**src/rtl/led_blink_pkg.sv**
```systemverilog
// ---------------------------------------------------------------------------
// led_blink_pkg
// Shared types and width helpers for the LED blink output path.
//
// Contents:
//   blink_state_t : blink FSM states (IDLE, ON, GAP)
//   calc_pw       : width of the pending-blink counter for a given maximum
//   calc_tw       : width of the ON/OFF window timer, never less than 1 bit
// ---------------------------------------------------------------------------
package led_blink_pkg;

  // Blink sequencer states. ON is the only state that lights the LED.
  typedef enum logic [1:0] {
    IDLE = 2'd0,
    ON   = 2'd1,
    GAP  = 2'd2
  } blink_state_t;

  // Bits needed to hold a pending count from 0 up to maxPending inclusive.
  function automatic int calc_pw(input int maxPending);
    int w;
    w = $clog2(maxPending + 1);
    if (w < 1) begin
      w = 1;
    end
    return w;
  endfunction

  // The timer only ever holds (window length - 1), so $clog2 of the longer
  // window is enough. Both windows of length 1 would give 0 bits, which is
  // not a legal vector, so the result is clamped to 1.
  function automatic int calc_tw(input int onCycles, input int offCycles);
    int longest;
    int w;
    longest = (onCycles > offCycles) ? onCycles : offCycles;
    w = $clog2(longest);
    if (w < 1) begin
      w = 1;
    end
    return w;
  endfunction

endpackage

```
**src/rtl/led_blink_output_counter.sv**
```systemverilog
// ---------------------------------------------------------------------------
// sat_up_down_counter
// Saturating up/down counter used as the queue of blinks waiting to start.
//
// Parameters:
//   MAX      : highest count held; further increments are dropped
// Ports:
//   clk      : system clock
//   reset    : asynchronous reset, active low
//   inc      : add one this edge (ignored at MAX unless dec is also high)
//   dec      : subtract one this edge (ignored at zero)
//   count    : current count
//   overflow : one-cycle registered pulse after an increment was dropped
// ---------------------------------------------------------------------------
module sat_up_down_counter
  import led_blink_pkg::*;
#(
  parameter int MAX = 3
) (
  input  logic                     clk,
  input  logic                     reset,
  input  logic                     inc,
  input  logic                     dec,
  output logic [calc_pw(MAX)-1:0]  count,
  output logic                     overflow
);

  localparam int W = calc_pw(MAX);
  localparam logic [W-1:0] MAX_V = W'(MAX);

  logic [W-1:0] r_count;
  logic         r_overflow;
  logic [W-1:0] w_countNext;
  logic         w_overflowNext;

  // Simultaneous inc and dec cancel, so a full queue still accepts a new
  // request on the same edge that one leaves it.
  always_comb begin
    w_countNext    = r_count;
    w_overflowNext = 1'b0;
    if (inc && !dec) begin
      if (r_count == MAX_V) begin
        w_overflowNext = 1'b1;
      end else begin
        w_countNext = r_count + W'(1);
      end
    end else if (!inc && dec) begin
      if (r_count != '0) begin
        w_countNext = r_count - W'(1);
      end
    end
  end

  always_ff @(posedge clk or negedge reset) begin
    if (!reset) begin
      r_count    <= '0;
      r_overflow <= 1'b0;
    end else begin
      r_count    <= w_countNext;
      r_overflow <= w_overflowNext;
    end
  end

  assign count    = r_count;
  assign overflow = r_overflow;

endmodule

```
**src/rtl/led_blink_output.sv**
```systemverilog
// ---------------------------------------------------------------------------
// led_blink_output
// Turns single-cycle event pulses from control logic into visible blinks on
// an active-low board indicator. Each blink is ON_CYCLES lit followed by an
// OFF_CYCLES dark gap. Pulses arriving mid-blink are queued (up to
// MAX_PENDING) so a burst of events produces the same number of blinks.
//
// Parameters:
//   ON_CYCLES   : cycles the LED is lit per blink (>= 1)
//   OFF_CYCLES  : cycles of forced dark gap after each blink (>= 1)
//   MAX_PENDING : maximum number of queued blinks
// Ports:
//   clk     : system clock
//   reset   : asynchronous reset, active low
//   trigger : event pulse, one high cycle = one blink
//   led     : indicator drive, 0 = lit, 1 = dark
//   busy    : a blink is running or queued
//   pending : number of queued blinks not yet started
//   dropped : one-cycle pulse when a trigger was lost to a full queue
// ---------------------------------------------------------------------------
module led_blink_output
  import led_blink_pkg::*;
#(
  parameter int ON_CYCLES   = 4,
  parameter int OFF_CYCLES  = 4,
  parameter int MAX_PENDING = 3
) (
  input  logic                             clk,
  input  logic                             reset,
  input  logic                             trigger,
  output logic                             led,
  output logic                             busy,
  output logic [calc_pw(MAX_PENDING)-1:0]  pending,
  output logic                             dropped
);

  localparam int PW = calc_pw(MAX_PENDING);
  localparam int TW = calc_tw(ON_CYCLES, OFF_CYCLES);
  localparam logic [TW-1:0] ON_LOAD  = TW'(ON_CYCLES - 1);
  localparam logic [TW-1:0] OFF_LOAD = TW'(OFF_CYCLES - 1);

  blink_state_t  r_state;
  blink_state_t  w_stateNext;
  logic [TW-1:0] r_timer;
  logic [TW-1:0] w_timerNext;
  logic          w_startBlink;
  logic [PW-1:0] w_pending;
  logic          w_overflow;
  logic          w_havePending;

  assign w_havePending = (w_pending != '0);

  // Queue of blinks waiting to start. A trigger adds one, each blink start
  // removes one.
  sat_up_down_counter #(
    .MAX (MAX_PENDING)
  ) u_pendingCounter (
    .clk      (clk),
    .reset    (reset),
    .inc      (trigger),
    .dec      (w_startBlink),
    .count    (w_pending),
    .overflow (w_overflow)
  );

  // State and window timer registers.
  always_ff @(posedge clk or negedge reset) begin
    if (!reset) begin
      r_state <= IDLE;
      r_timer <= '0;
    end else begin
      r_state <= w_stateNext;
      r_timer <= w_timerNext;
    end
  end

  // The timer counts down to zero within each window; the edge on which it
  // reads zero is the last cycle of that window. At the end of the gap a
  // queued blink starts directly, so back-to-back blinks have no idle cycle
  // between them.
  always_comb begin
    w_stateNext  = r_state;
    w_timerNext  = r_timer;
    w_startBlink = 1'b0;
    case (r_state)
      IDLE: begin
        if (w_havePending) begin
          w_stateNext  = ON;
          w_timerNext  = ON_LOAD;
          w_startBlink = 1'b1;
        end
      end
      ON: begin
        if (r_timer == '0) begin
          w_stateNext = GAP;
          w_timerNext = OFF_LOAD;
        end else begin
          w_timerNext = r_timer - TW'(1);
        end
      end
      GAP: begin
        if (r_timer != '0) begin
          w_timerNext = r_timer - TW'(1);
        end else if (w_havePending) begin
          w_stateNext  = ON;
          w_timerNext  = ON_LOAD;
          w_startBlink = 1'b1;
        end else begin
          w_stateNext = IDLE;
        end
      end
      default: begin
        w_stateNext = IDLE;
        w_timerNext = '0;
      end
    endcase
  end

  // LED is decoded from the state register alone so an asynchronous reset
  // darkens it immediately, without waiting for a clock edge.
  assign led     = (r_state != ON);
  assign busy    = (r_state != IDLE) || w_havePending;
  assign pending = w_pending;
  assign dropped = w_overflow;

endmodule

```
**config.mk**
```make
export PLATFORM = ihp-sg13g2
export DESIGN_NAME = led_blink_output
export DESIGN_NICKNAME = d
export VERILOG_FILES = /design/src/rtl/led_blink_pkg.sv /design/src/rtl/led_blink_output_counter.sv /design/src/rtl/led_blink_output.sv
export SDC_FILE = /design/constraint.sdc
export NUM_CORES = 1
export LEC_CHECK = 0
export ABC_AREA = 1
export BUFFER_PORTS_ARGS = -buffer_cell sg13g2_buf_2
export CORE_AREA = 20 20 83 86
export DETAILED_ROUTE_END_ITERATION = 16
export DIE_AREA = 0 0 103 106
export RECOVER_POWER = 25
export SYNTH_ARGS = -nofsm -noshare
export SYNTH_HDL_FRONTEND = slang
export SYNTH_SLANG_ARGS = --single-unit
export TNS_END_PERCENT = 10
```
**constraint.sdc**
```tcl
create_clock -name clk -period 1.8 [get_ports clk]
set_clock_uncertainty 0.2 [all_clocks]
set_input_delay 0.09 -clock clk [delete_from_list [all_inputs] [get_ports clk]]
set_output_delay 0.09 -clock clk [all_outputs]
set_load 0.01 [all_outputs]
```
# Word level (Yosys, flattened, before mapping)
# Cells that the tools add are included.
dict set report word_totals {
  ff_bits 7
  latchBits 0
  ram_bits 0
  mem_bits_ro 0
  output_inout_bits 5
  word_cells 47
  n_memories 0
}
dict set report op_classes {
  add_sub_neg 3
  mul 0
  div_mod_pow 0
  magnitude_cmp 0
  n_eq_ne 8
  shift 0
  mux 18
  bitwise_logic 0
  reduce_logical 14
}
# op count
set op_table {}
lappend op_table {{$mux W2} 10}
lappend op_table {{$pmux W2 S3} 2}
lappend op_table {{$reduce_bool A2 Y1} 5}
lappend op_table {{$ne A2 B2 Y1 const B} 3}
lappend op_table {{$reduce_and A3 Y1} 2}
lappend op_table {{$mux W1} 5}
lappend op_table {{$eq A2 B2 Y1 const B} 2}
lappend op_table {{$logic_not A2 Y1} 2}
lappend op_table {{$ne A2 B1 Y1 const B} 2}
lappend op_table {{$sub A2 B1 Y2 const B} 2}
lappend op_table {{$add A2 B1 Y2 const B} 1}
lappend op_table {{$eq A2 B1 Y1 const B} 1}
lappend op_table {{$logic_and A1 B1 Y1} 2}
lappend op_table {{$logic_not A1 Y1} 2}
lappend op_table {{$pmux W1 S2} 1}
lappend op_table {{$logic_or A1 B1 Y1} 1}

# Longest topological paths before layout
# Gate-level depths: netlist of the first run.
dict set report depth {
  word_depth 8
  ltp_mapped 8
}

# Cells and area by module
# From an unflattened synthesis of the first run, not the netlist that was laid out.
dict set report hier_totals {
  cells_unflattened 51
  area_unflattened_um2 723.9
}
# mod n_inst cells_per_inst area_each_um2 seq_area_each_um2
set by_module_without_submodules {}
lappend by_module_without_submodules {led_blink_output 1 32 444.5 196.0}
lappend by_module_without_submodules {sat_up_down_counter 1 19 279.4 147.0}

# Worst setup path before layout of the first run
# Ideal clock, no wire load.
dict set report synth_timing {
  kind {register -> register}
  from {register u_pendingCounter.r_count[0], in the netlist u_pendingCounter.count[0]}
  to {register u_pendingCounter.r_count[1], in the netlist u_pendingCounter.count[1]}
  arrival_ns 0.636
  path_slack_ns 0.841
  path_stages_with_launch 6
  n_path_buf 0
  synth_period_minus_slack_ns 0.959
  cell_sequence {dfrbpq_1 nor2_2 nor2_2 nand3_1 o21ai_1 o21ai_1}
}
dict set report synth_via {
  elab_chain_len 8
}
# item line_no
set synth_rtl {}
lappend synth_rtl {{from (decl)} led_blink_output_counter.sv:31} ;# logic [W-1:0] r_count;
lappend synth_rtl {{from (signal assigned)} led_blink_output_counter.sv:59} ;# r_count <= w_countNext;
lappend synth_rtl {{$reduce_bool A2 Y1} {led_blink_output_counter.sv:48, led_blink_output.sv:51}}
lappend synth_rtl {{$mux W1} {led_blink_output.sv:87, led_blink_output.sv:104}}
lappend synth_rtl {{$mux W1} led_blink_output.sv:102} ;# if (r_timer != '0) begin
lappend synth_rtl {{$pmux W1 S2} led_blink_output.sv:85} ;# case (r_state)
lappend synth_rtl {{$logic_not A1 Y1} led_blink_output_counter.sv:41} ;# if (inc && !dec) begin
lappend synth_rtl {{$logic_and A1 B1 Y1} led_blink_output_counter.sv:41}
lappend synth_rtl {{$ne A2 B2 Y1 (no source line) or $reduce_bool A2 Y1 (tied branches)} --}
lappend synth_rtl {{$reduce_and A3 Y1 (no source line)} --}
# Parallel ways exist; a longest one is shown, timed or not. The select of a mux whose other input is x is not followed.
# A chain may end at the register's enable or synchronous reset.

# Final worst setup path of the first run
dict set report layout_timing {
  from {register r_timer[0]}
  to {register u_pendingCounter.r_count[0], in the netlist u_pendingCounter.count[0]}
}
dict set report layout_via {
  elab_chain_len 7
}
# item line_no
set layout_rtl {}
lappend layout_rtl {{from (decl)} led_blink_output.sv:44} ;# logic [TW-1:0] r_timer;
lappend layout_rtl {{from (signal assigned)} led_blink_output.sv:73} ;# r_timer <= w_timerNext;
lappend layout_rtl {{$reduce_bool A2 Y1 *} led_blink_output.sv:102}
lappend layout_rtl {{$mux W1 *} led_blink_output.sv:102}
lappend layout_rtl {{$pmux W1 S2 *} led_blink_output.sv:85}
lappend layout_rtl {{$logic_not A1 Y1} led_blink_output_counter.sv:41}
lappend layout_rtl {{$logic_and A1 B1 Y1} led_blink_output_counter.sv:41}
lappend layout_rtl {{$ne A2 B2 Y1 (no source line) or $reduce_bool A2 Y1 (tied branches)} --}
lappend layout_rtl {{$reduce_and A3 Y1 (no source line)} --}
# Mark *: on every way between the ends. The rest lies on a longest branch, timed or not.

==> key figures, run 1 <==
Placement
  – Post-DP Area: 735 um^2
  – Final HPWL from detailed placement: 907 um
  – Placement-stage worst setup slack: about 0.78 ns
  – GPL Wtd Cong: around 0.46
  – Number of port buffers: 7

Clock network
  – CTS clock-pin slew for the worst setup and hold paths: roughly 0.050 ns
  – Largest buffer count on any clock path: 2
  – Total number of clock tree sinks: 7
  – TritonCTS clock tree: built
  – Total number of H-tree levels: 1
  – Clock tree root driver cell: buf_2
  – Post-CTS Repair Setup Buffers: 0
  – Number of buffers created by CTS: 3
  – Skew-Pair Late Insertion Delay: 0.15 ns

Worst setup path
  – Worst Setup Path Type: flip-flop to flip-flop
  – Largest fanout on the critical path: 5
  – Endpoint arrival time on the critical path: 0.85 ns
  – Endpoint required time on the critical path: around 1.6 ns
  – Critical path startpoint category: flip-flop
  – Crit path capture type: flip-flop

Die
  – Starting density of the core: 17.8%
  – Tapcells: 0
  – Die Height: 106 um
  – Core area: 0.00377 mm^2
  – # rows: 16
  – Die extent in x: roughly 100 um
  – Boundary pin count: 8
  – Die outline area: 0.0109 mm^2

Yosys
  – Register bit count reported by yosys: 7
  – Synth Area per Inst: around 15 um^2
  – Count of mapped cells out of synthesis: 46
  – Number of different library cells in the post-synthesis netlist: 13
  – Post-synthesis cell area: between 600 and 700 um^2
  – Count of synthesis-stage warnings from yosys: 1
  – Post-synthesis net count: 49
  – Seq/Total Area, Yosys: 51.1%

Timing
  – Sum Neg Setup Slack: 0 ns
  – Number of endpoints with negative hold slack in the final report: 0
  – Highest attainable clock frequency: 982 MHz
  – Count of pins over their slew limit: 0
  – Worst slew margin relative to its limit: between 90% and 100%
  – Actual transition at the worst max-transition pin: 0.203 ns
  – Final setup violation count: 0
  – Clock period minus final worst setup slack: between 1 and 1.5 ns
  – Pins over their fanout limit: 0
  – Smallest setup slack after layout: 0.782 ns
  – Setup repair after global routing missed its margin: false
  – Final worst path period share: approximately 57%

Cells and area
  – Area grow syn2layout: 18.6%
  – Most used cells in the layout excluding fill and tap cells: nand2_1, buf_2, inv_1, o21ai_1, dfrbpq_1
  – Final cell utilization of the core: between 20% and 30%
  – Antenna fix cells: 0
  – Finished layout cell area: between 700 and 800 um^2
  – Share of cells above drive strength 1: between 20% and 30%
  – Total Nets Final: 63
  – Commonest non-fill, non-tap cell in the layout: nand2_1

Routing
  – Post-DR wirelength/cell: 19.2 um
  – Mean number of vias per cell: 5.37
  – Initial detailed-routing violation count: 18
  – DRC violations left: 0
  – DRT Pass-1 Iters: 4
  – Aggregate routed wire length: 1130 um
  – Vias: between 300 and 400
  – Count of nets left with antenna violations after detail routing: 0
  – Detailed-routing wirelength on Metal2: 602 um
  – Metal4 routed WL: 9 um
  – Total Metal3 wirelength after detailed routing: 519 um

Global route
  – Number of global-route vias before repair: 310
  – Global-route wire length before repair: roughly 1800 um
  – Maximum number of pins on one net before global-route repair: 8
  – Initial antenna violation count: 0
  – Final global-route overflow total: 0
  – GRT Resource Usage Total: 1.59%

Power
  – Max rail drop VDD: 0.00140 V
  – Portion of total power attributed to combinational logic: ~34%
  – Relative contribution of sequential cells to total power: 55.0%
  – Part of the total power dissipated in the clock network: a little over a tenth
  – Total net switching power: 0.219 mW
  – Power per unit of standard cell area: 824 mW/mm^2
  – Pint: ~0.44 mW
  – P_leak: 188 nW
  – Overall power of the completed layout: roughly 0.66 mW
  – Net Sw Frac: 33.4%

Worst hold path
  – Type of the worst min-delay path: flip-flop to flip-flop

Run
  – Number of maximum-capacitance violations: 0

Outcome
  – Run status: finished clean
## power groups by stage
stage	Combinational (mW)	Clock, mW	Sequential [mW]
after floorplan	0.153	0	0.360
after global placement	0.219	0	0.363
after detailed placement	0.226	0	0.365
after CTS	0.230	0.0725	0.362
after global routing	0.260	0.0784	0.371
final	0.224	0.0710	0.361
## critical path, cell delays in order, from the launching register on
cell and delay (ns):
dfrbpq_1 0.25, inv_4 0.04, nand2_2 0.06, nand2_2 0.07, nand2_2 0.05, nand3_1 0.09, nand2_1 0.05, nand2_1 0.05
nand2_1 0.03
## cells in the mapped netlist (all sizes together)
library cell   n  area share (%)
nand2         12              15
inv            8             8.1
dfrbpq         7              51
o21ai          7             9.5
nor2           5             6.5
nand3          3             4.1
a21o           1             1.9
a21oi          1             1.4
a22oi          1             1.6
nor2b          1             1.4
## logic make-up (layout without fill, tap and decap cells)
family	Yosys count	in the layout	synth area share [%]
compound gates	10	10	14.3
buf+inv	8	21	8.11
simple gates	21	21	26.5
flops	7	7	51.1
## flip-flops by register name, indices dropped and copies added (netlist names)
register,count
u_pendingCounter.count,2
r_state,2
r_timer,2
u_pendingCounter.overflow,1
## per-stage QoR
step           instances  hold slack [ns]
2_1_floorplan         46          -0.0130
3_3_place_gp          53           0.0846
6_report              59            0.136
5_1_grt               59            0.176
4_1_cts               59            0.145
3_5_place_dp          53           0.0853
## layer usage
layer	GRT usage, %	up-vias	share of wire (%)
Metal1	-	177	-
Metal2	4.09	138	53
Metal3	2.50	2	46
Metal4	0	0	0.80
Metal5	0	-	0
## final timing paths
check                                                       from                                     to  slack (ns)  cells past startpoint
max in group asynchronous                                  reset                   r_timer[0]$_DFF_PN0_        0.94                      2
min in group asynchronous                                  reset                   r_timer[1]$_DFF_PN0_        0.43                      2
setup / recovery                            r_timer[0]$_DFF_PN0_  u_pendingCounter.count[0]$_DFFE_PN0P_        0.78                      8
hold reg to reg            u_pendingCounter.count[1]$_DFFE_PN0P_  u_pendingCounter.count[1]$_DFFE_PN0P_        0.14                      2
hold / removal             u_pendingCounter.count[1]$_DFFE_PN0P_  u_pendingCounter.count[1]$_DFFE_PN0P_        0.14                      2
setup reg to reg                            r_timer[0]$_DFF_PN0_  u_pendingCounter.count[0]$_DFFE_PN0P_        0.78                      8
## what timing repair did
item,in CTS,in global routing
endpoints found under the hold margin,9,0
hold buffers,2,0
gates resized for setup,0,0
## final cells by class
type,instances,area [um^2]
clock inverter,1,5.44
inverter,8,54.4
clock buffer,3,27.2
multi-input combinational,31,274
timing repair buffer,9,92.5
sequential,7,343
fill,275,2980
Power figures use the tool's default switching activity.
==> inputs of run 2 (changes only) <==
- clock period: 1.8 -> 0.9 ns (I/O delays scaled with it)
==> run 2 against run 1 <==
The flow now finishes with violations (hold timing, setup timing). Routed wire length is 16% higher. Clock power is 120% higher. Register-to-register slack worse by 0.86 ns. Sequential share of layout area down 4.9 points. Sequential power is 95% higher. Critical path depth is 2 lower. Design area increased by 16%. Worst hold slack worse by 0.17 ns. Clock-buffer cell count is the same. Setup slack got worse by 0.86 ns. Global-route usage is 0.37 points higher.
==> key figures, run 2 (same netlist as run 1, synthesis figures left out) <==
Cells and area
  – Commonest non-fill, non-tap cell in the layout: buf_1
  – Total Nets Final: 78 (+24%)
  – Final cell utilization of the core: 24.5% (+3.4 points)
  – Area grow syn2layout: 37.6%
  – Reg area: 352 um^2 (+2.6%)
  – Share of cells above drive strength 1: 32.4% (+7.0 points)
  – Antenna fix cells: 0 (unchanged)
  – Multi-input combinational cell area: 278 um^2 (+1.3%)
  – Number of fill cells in the layout: 273 (-0.73%)
  – Most used cells in the layout excluding fill and tap cells: buf_1, buf_2, nand2_1

Worst hold path
  – Type of the worst min-delay path: input port to flip-flop

Routing
  – Initial detailed-routing violation count: 31 (+13)
  – Vias: 359 (+13%)
  – Aggregate routed wire length: 1310 um (+16%)
  – Mean number of vias per cell: 4.85 (-9.7%)
  – Post-DR wirelength/cell: 17.8 um (-7.4%)
  – Count of nets left with antenna violations after detail routing: 0 (unchanged)
  – DRC violations left: 0 (unchanged)
  – DRT Pass-1 Iters: 2 (-2)

Global route
  – Initial antenna violation count: 0 (unchanged)
  – Number of global-route vias before repair: 405 (+31%)
  – Final global-route overflow total: 0 (unchanged)
  – Global-route wire length before repair: 2220 um (+21%)
  – GRT Resource Usage Total: 1.96% (+0.37 points)
  – Maximum number of pins on one net before global-route repair: 8 (unchanged)

Timing
  – Final worst path period share: 109% (+52 points)
  – Sum Neg Setup Slack: -0.197 ns (-0.197 ns)
  – Final setup violation count: 6 (+6)
  – Actual transition at the worst max-transition pin: 0.217 ns (+0.0140 ns)
  – Pins over their fanout limit: 0 (unchanged)
  – Smallest setup slack after layout: -0.0777 ns (-0.860 ns)
  – Clock period minus final worst setup slack: 0.978 ns (-0.0404 ns)
  – Number of endpoints with negative hold slack in the final report: 1 (+1)
  – Setup repair after global routing missed its margin: true
  – Worst slew margin relative to its limit: 91.3% (-0.56 points)
  – Hold Worst Slack: -0.0360 ns (-0.172 ns)
  – Count of pins over their slew limit: 0 (unchanged)
  – Highest attainable clock frequency: 1020 MHz (+4.1%)

Worst setup path
  – Largest delay share family, worst path: simple AND/OR/NAND/NOR gates
  – Endpoint required time on the critical path: 0.75 ns (-0.88 ns)
  – R2r setup slk: -0.08 ns (-0.86 ns)
  – Buffering stage count on the worst path with inverters included: 1 (unchanged)
  – Slowest-stage cell, CP: dfrbpq_2
  – Critical path startpoint category: flip-flop
  – Critical Path Max Stage Delay: 0.20 ns (-0.05 ns)
  – Largest fanout on the critical path: 3 (-2)
  – Crit path capture type: flip-flop
  – Worst Setup Path Type: flip-flop to flip-flop
  – Endpoint arrival time on the critical path: 0.83 ns (-0.02 ns)
  – Ordered cell list for the critical path: inv_4 -> nand2_2 -> nand2_2 -> nand3_1 -> o21ai_1 -> o21ai_1

Outcome
  – Failing checks: hold timing, setup timing
  – Run status: finished, violations left

Placement
  – Number of port buffers: 7 (unchanged)
  – GPL Wtd Cong: 0.472 (+3.1%)
  – Final HPWL from detailed placement: 972 um (+7.2%)
  – Placement-stage worst setup slack: -0.0488 ns (-0.830 ns)

Clock network
  – Number of buffers created by CTS: 3 (unchanged)
  – Total number of clock tree sinks: 7 (unchanged)
  – TritonCTS clock tree: built
  – Total number of H-tree levels: 1 (unchanged)
  – Clock tree root driver cell: buf_2
  – Largest buffer count on any clock path: 2 (unchanged)
  – CTS clock-pin slew for the worst setup and hold paths: 0.06 ns (about the same)
  – Skew-Pair Late Insertion Delay: 0.16 ns (about the same)

Die
  – Die Height: 106 um (unchanged)
  – Tapcells: 0 (unchanged)
  – Die extent in x: 103 um (unchanged)
  – Core area: 0.00377 mm^2 (unchanged)
  – # rows: 16 (unchanged)
  – Boundary pin count: 8 (unchanged)
  – Die outline area: 0.0109 mm^2 (unchanged)
  – Starting density of the core: 17.8% (unchanged)

Run
  – Number of maximum-capacitance violations: 0 (unchanged)

Power
  – P_leak: 180 nW (-4.1%)
  – Overall power of the completed layout: 1.49 mW (+130%)
  – Max rail drop VDD: 0.00470 V (+240%)
  – Power per unit of standard cell area: 1620 mW/mm^2 (+96%)
run 2: power breakdown:
group | internal, mW | switching (mW)
sequential | 0.637 | 0.0653
combinational | 0.292 | 0.342
clock | 0.0694 | 0.0855
run 2: layer usage:
metal,routed length (um),vias up,share of wire (%),track usage (%)
Metal4,8,0,0.61,0
Metal2,707,149,54,4.64
Metal1,-,208,-,-
Metal3,598,2,46,3.36
Metal5,0,-,0,0
run 2: worst paths after layout:
| kind | start | endpoint | cells past startpoint |
|---|---|---|---|
| max | r_timer[1]$_DFF_PN0_ | u_pendingCounter.count[1]$_DFFE_PN0P_ | 6 |
| min | trigger | u_pendingCounter.count[0]$_DFFE_PN0P_ | 5 |
| max reg2reg | r_timer[1]$_DFF_PN0_ | u_pendingCounter.count[1]$_DFFE_PN0P_ | 6 |
| min reg2reg | u_pendingCounter.count[0]$_DFFE_PN0P_ | u_pendingCounter.overflow$_DFF_PN0_ | 2 |
| max in group asynchronous | reset | u_pendingCounter.overflow$_DFF_PN0_ | 2 |
| min in group asynchronous | reset | r_state[0]$_DFFE_PN0P_ | 2 |
run 2: what timing repair did:
item / in CTS / in global routing
pin swaps: 3 / 2
hold endpoints to repair: 10 / 2
hold buffers: 1 / 1
endpoints found under the setup margin: 6 / 8
gates cloned: 0 / 0
resized for setup: 5 / 1
setup buffers: 3 / 1
run 2: tightest hold or removal path, cell delays in order:
cell and delay [ns]:
buf_2 0.07, nand3_1 0.05, nand2_1 0.05, nand2_1 0.03, nand2_1 0.04
run 2: final cells by class:
type / instances / share of cell area (%)
multi-input cells: 31 / 30.1
clock buffers: 3 / 2.95
clock inverters: 1 / 0.589
repair buffers: 24 / 22.2
inverters: 8 / 6.09
flip-flops and latches: 7 / 38.1
run 2: through the flow:
| stage | area (um^2) | instances |
|---|---|---|
| floorplan | 677 | 46 |
| global placement | 820 | 64 |
| detailed placement | 820 | 64 |
| CTS | 902 | 72 |
| global route | 924 | 74 |
| finish | 924 | 74 |
==> inputs of run 3 (changes only) <==
- ABC_AREA: 1 -> default
==> run 3 against run 2 <==
The flow still finishes with violations (hold timing, setup timing). Final cell count fell by 8.1%. Die area did not move. Global-route usage fell by 0.058 points. Clock power fell by 8%. Sequential power fell by 1%. Critical path depth fell by 3. Register-to-register slack improved by 0.07 ns. Synthesized cell count fell by 6.5%. Critical path type unchanged. Largest power group unchanged.
==> key figures, run 3 <==
Yosys
  – Count of mapped cells out of synthesis: 43 (-6.5%)
  – Number of different library cells in the post-synthesis netlist: 19 (+6)
  – Synth Area per Inst: 16.2 um^2 (+11%)
  – Top cells by instance count after synthesis: dfrbpq_1, nor2_1, o21ai_1, inv_1
  – Portion of synthesized cell area occupied by the leading cell type: 49.2% (-1.9 points)
  – Post-synthesis net count: 46 (-6.1%)
  – Count of synthesis-stage warnings from yosys: 1 (unchanged)
  – Leading register cell type out of synthesis: dfrbpq_1
  – Seq/Total Area, Yosys: 49.2% (-1.9 points)
  – Register bit count reported by yosys: 7 (unchanged)
  – Post-synthesis cell area: 697 um^2 (+3.8%)
  – Cell with the most instances after synthesis: dfrbpq_1
  – Synth area leader: dfrbpq_1
  – Largest cells by area after synthesis: dfrbpq_1, o21ai_1, nor2_1, xnor2_1, a21o_1

Routing
  – Initial detailed-routing violation count: 3 (-90%)
  – Post-DR wirelength/cell: 18.6 um (+4.7%)
  – Vias: 339 (-5.6%)
  – Count of nets left with antenna violations after detail routing: 0 (unchanged)
  – DRT Pass-1 Iters: 3 (+1)
  – Mean number of vias per cell: 4.99 (+2.8%)
  – Aggregate routed wire length: 1260 um (-3.8%)
  – DRC violations left: 0 (unchanged)

Die
  – Die outline area: 0.0109 mm^2 (unchanged)
  – # rows: 16 (unchanged)
  – Die Height: 106 um (unchanged)
  – Core area: 0.00377 mm^2 (unchanged)
  – Tapcells: 0 (unchanged)
  – Boundary pin count: 8 (unchanged)
  – Die extent in x: 103 um (unchanged)
  – Starting density of the core: 18.5% (+0.67 points)

Worst setup path
  – Worst Setup Path Type: flip-flop to flip-flop
  – Critical Path Max Stage Delay: 0.19 ns (about the same)
  – Largest delay share family, worst path: compound AO/OA/AOI/OAI gates
  – Endpoint required time on the critical path: 0.73 ns (-0.02 ns)
  – Buffering stage count on the worst path with inverters included: 0 (-1)
  – Endpoint arrival time on the critical path: 0.74 ns (-0.09 ns)
  – Largest fanout on the critical path: 4 (+1)
  – Crit path capture type: flip-flop
  – Slowest-stage cell, CP: dfrbpq_2
  – R2r setup slk: -0.005 ns (+0.07 ns)
  – Ordered cell list for the critical path: o21ai_1 -> a21o_1 -> a22oi_1
  – Critical path startpoint category: flip-flop

Clock network
  – Largest buffer count on any clock path: 2 (unchanged)
  – TritonCTS clock tree: built
  – Total number of H-tree levels: 1 (unchanged)
  – Skew-Pair Late Insertion Delay: 0.15 ns (about the same)
  – CTS clock-pin slew for the worst setup and hold paths: 0.05 ns (about the same)
  – Number of hold-repair buffers added at the cts stage: 1 (unchanged)
  – Total number of clock tree sinks: 7 (unchanged)
  – Clock tree root driver cell: buf_2
  – Number of buffers created by CTS: 3 (unchanged)

Power
  – Max rail drop VDD: 0.00348 V (-26%)
  – Overall power of the completed layout: 1.48 mW (-0.64%)
  – P_leak: 179 nW (-0.65%)
  – Power per unit of standard cell area: 1570 mW/mm^2 (-2.7%)

Cells and area
  – Most used cells in the layout excluding fill and tap cells: buf_1, buf_2, o21ai_1, dfrbpq_2
  – Total Nets Final: 72 (-7.7%)
  – Area grow syn2layout: 35.4%
  – Antenna fix cells: 0 (unchanged)
  – Finished layout cell area: 943 um^2 (+2.2%)
  – Share of cells above drive strength 1: 32.4% (-0.079 points)
  – Commonest non-fill, non-tap cell in the layout: buf_1

Outcome
  – Run status: finished, violations left
  – Failing checks: hold timing, setup timing

Global route
  – Maximum number of pins on one net before global-route repair: 8 (unchanged)
  – Global-route wire length before repair: 2200 um (-1.3%)
  – Metal4 GRT Util: 0% (unchanged)
  – Global routing usage on Metal3: 2.73% (-0.63 points)
  – Metal2 Resource Use GR: 5.24% (+0.60 points)
  – Number of global-route vias before repair: 365 (-9.9%)
  – Layer with the highest usage after global routing: Metal2
  – Initial antenna violation count: 0 (unchanged)
  – Final global-route overflow total: 0 (unchanged)
  – GRT Resource Usage Total: 1.90% (-0.058 points)

Timing
  – Worst slew margin relative to its limit: 91.9% (+0.55 points)
  – Hold Worst Slack: -0.0335 ns (+0.00251 ns)
  – Pins over their fanout limit: 0 (unchanged)
  – Number of endpoints with negative hold slack in the final report: 3 (+2)
  – Highest attainable clock frequency: 1110 MHz (+8.1%)
  – Count of pins over their slew limit: 0 (unchanged)
  – Clock period minus final worst setup slack: 0.905 ns (-0.0729 ns)
  – Final setup violation count: 2 (-4)
  – Setup repair after global routing missed its margin: true
  – Actual transition at the worst max-transition pin: 0.204 ns (-0.0137 ns)
  – Sum Neg Setup Slack: -0.00635 ns (+0.191 ns)
  – Smallest setup slack after layout: -0.00485 ns (+0.0729 ns)
  – Final worst path period share: 101% (-8.1 points)

Worst hold path
  – Type of the worst min-delay path: input port to flip-flop

Placement
  – Number of port buffers: 7 (unchanged)
  – Final HPWL from detailed placement: 989 um (+1.8%)
  – Post-DP Area: 840 um^2 (+2.4%)
  – GPL Wtd Cong: 0.468 (-0.76%)

Run
  – Number of maximum-capacitance violations: 0 (unchanged)
==> run 3: cell types whose count changed in the layout (fill, tap and decap cells not counted), moves of 2 or more <==
| cell | previous run | this run |
|---|---|---|
| buf_1 | 15 | 12 |
| nand3_1 | 3 | 0 |
| nand2_1 | 9 | 2 |
| nor2_1 | 2 | 4 |
| and2_1 | 0 | 2 |
| o21ai_1 | 7 | 5 |
| nand2_2 | 3 | 1 |
| xnor2_1 | 0 | 3 |
| inv_1 | 6 | 4 |
| inv_4 | 2 | 0 |
| a21o_1 | 1 | 3 |
==> run 3: timing repair <==
item	4_1_cts	5_1_grt
endpoints found under the setup margin	6	8
pin swaps	1	2
resized for setup	5	4
setup buffers	3	0
endpoints found under the hold margin	10	2
==> run 3: path summary, 6_finish.rpt <==
| check | from | end | cells after the start |
|---|---|---|---|
| min | trigger | u_pendingCounter.overflow$_DFF_PN0_ | 3 |
| max in group asynchronous | reset | u_pendingCounter.overflow$_DFF_PN0_ | 2 |
| min in group asynchronous | reset | r_timer[0]$_DFF_PN0_ | 2 |
| min reg2reg | u_pendingCounter.count[1]$_DFFE_PN0P_ | u_pendingCounter.count[1]$_DFFE_PN0P_ | 2 |
| max | r_timer[1]$_DFF_PN0_ | u_pendingCounter.count[1]$_DFFE_PN0P_ | 3 |
| max reg2reg | r_timer[1]$_DFF_PN0_ | u_pendingCounter.count[1]$_DFFE_PN0P_ | 3 |
==> run 3: through the flow <==
stage / util (%) / hold WS, ns / setup WS (ns) / cells
floorplan: - / -0.0580 / -0.0138 / 43
global placement: 22.3 / 0.0800 / 0.0120 / 60
detailed placement: 22.3 / 0.0767 / -0.00723 / 60
CTS: 24.8 / -0.0314 / -0.00733 / 68
global route: 25.0 / -0.0230 / -0.0441 / 68
finish: 25.0 / -0.0335 / -0.00485 / 68
==> run 3: cells by family (layout without fill, tap and decap cells) <==
group | Yosys count | after routing | share of synthesized area, %
and+or+nand+nor | 16 | 16 | 20.6
AOI/OAI and AO/OA | 11 | 11 | 16.9
DFF | 7 | 7 | 49.2
buffers and inverters | 5 | 30 | 4.43
xor gates and xnor gates | 3 | 3 | 6.25
muxes | 1 | 1 | 2.60
==> run 3: area by class of cell <==
cell class,count,area (um^2)
flip-flops and latches,7,352
inverters,4,23.6
repair buffers,22,205
clock inverters,1,5.44
multi-input cells,31,330
fillers,277,2830
clock buffers,3,27.2
==> run 3: where the power goes <==
group	switching, mW	total [mW]	internal [mW]
registers	0.0618	0.693	0.631
clock network	0.0728	0.142	0.0691
logic	0.292	0.647	0.355
total	0.427	1.48	1.06
==> run 3: worst reg2reg max path, stage by stage, from the launching register on <==
cell	delay (ns)
dfrbpq_2	0.19
o21ai_1	0.18
a21o_1	0.15
a22oi_1	0.07
==> run 3: per-layer routing <==
layer / share of wire (%) / vias up / wire length (um)
Metal2: 60 / 137 / 764
Metal5: 0 / - / 0
Metal1: - / 198 / -
Metal3: 38 / 4 / 481
Metal4: 1.4 / 0 / 18
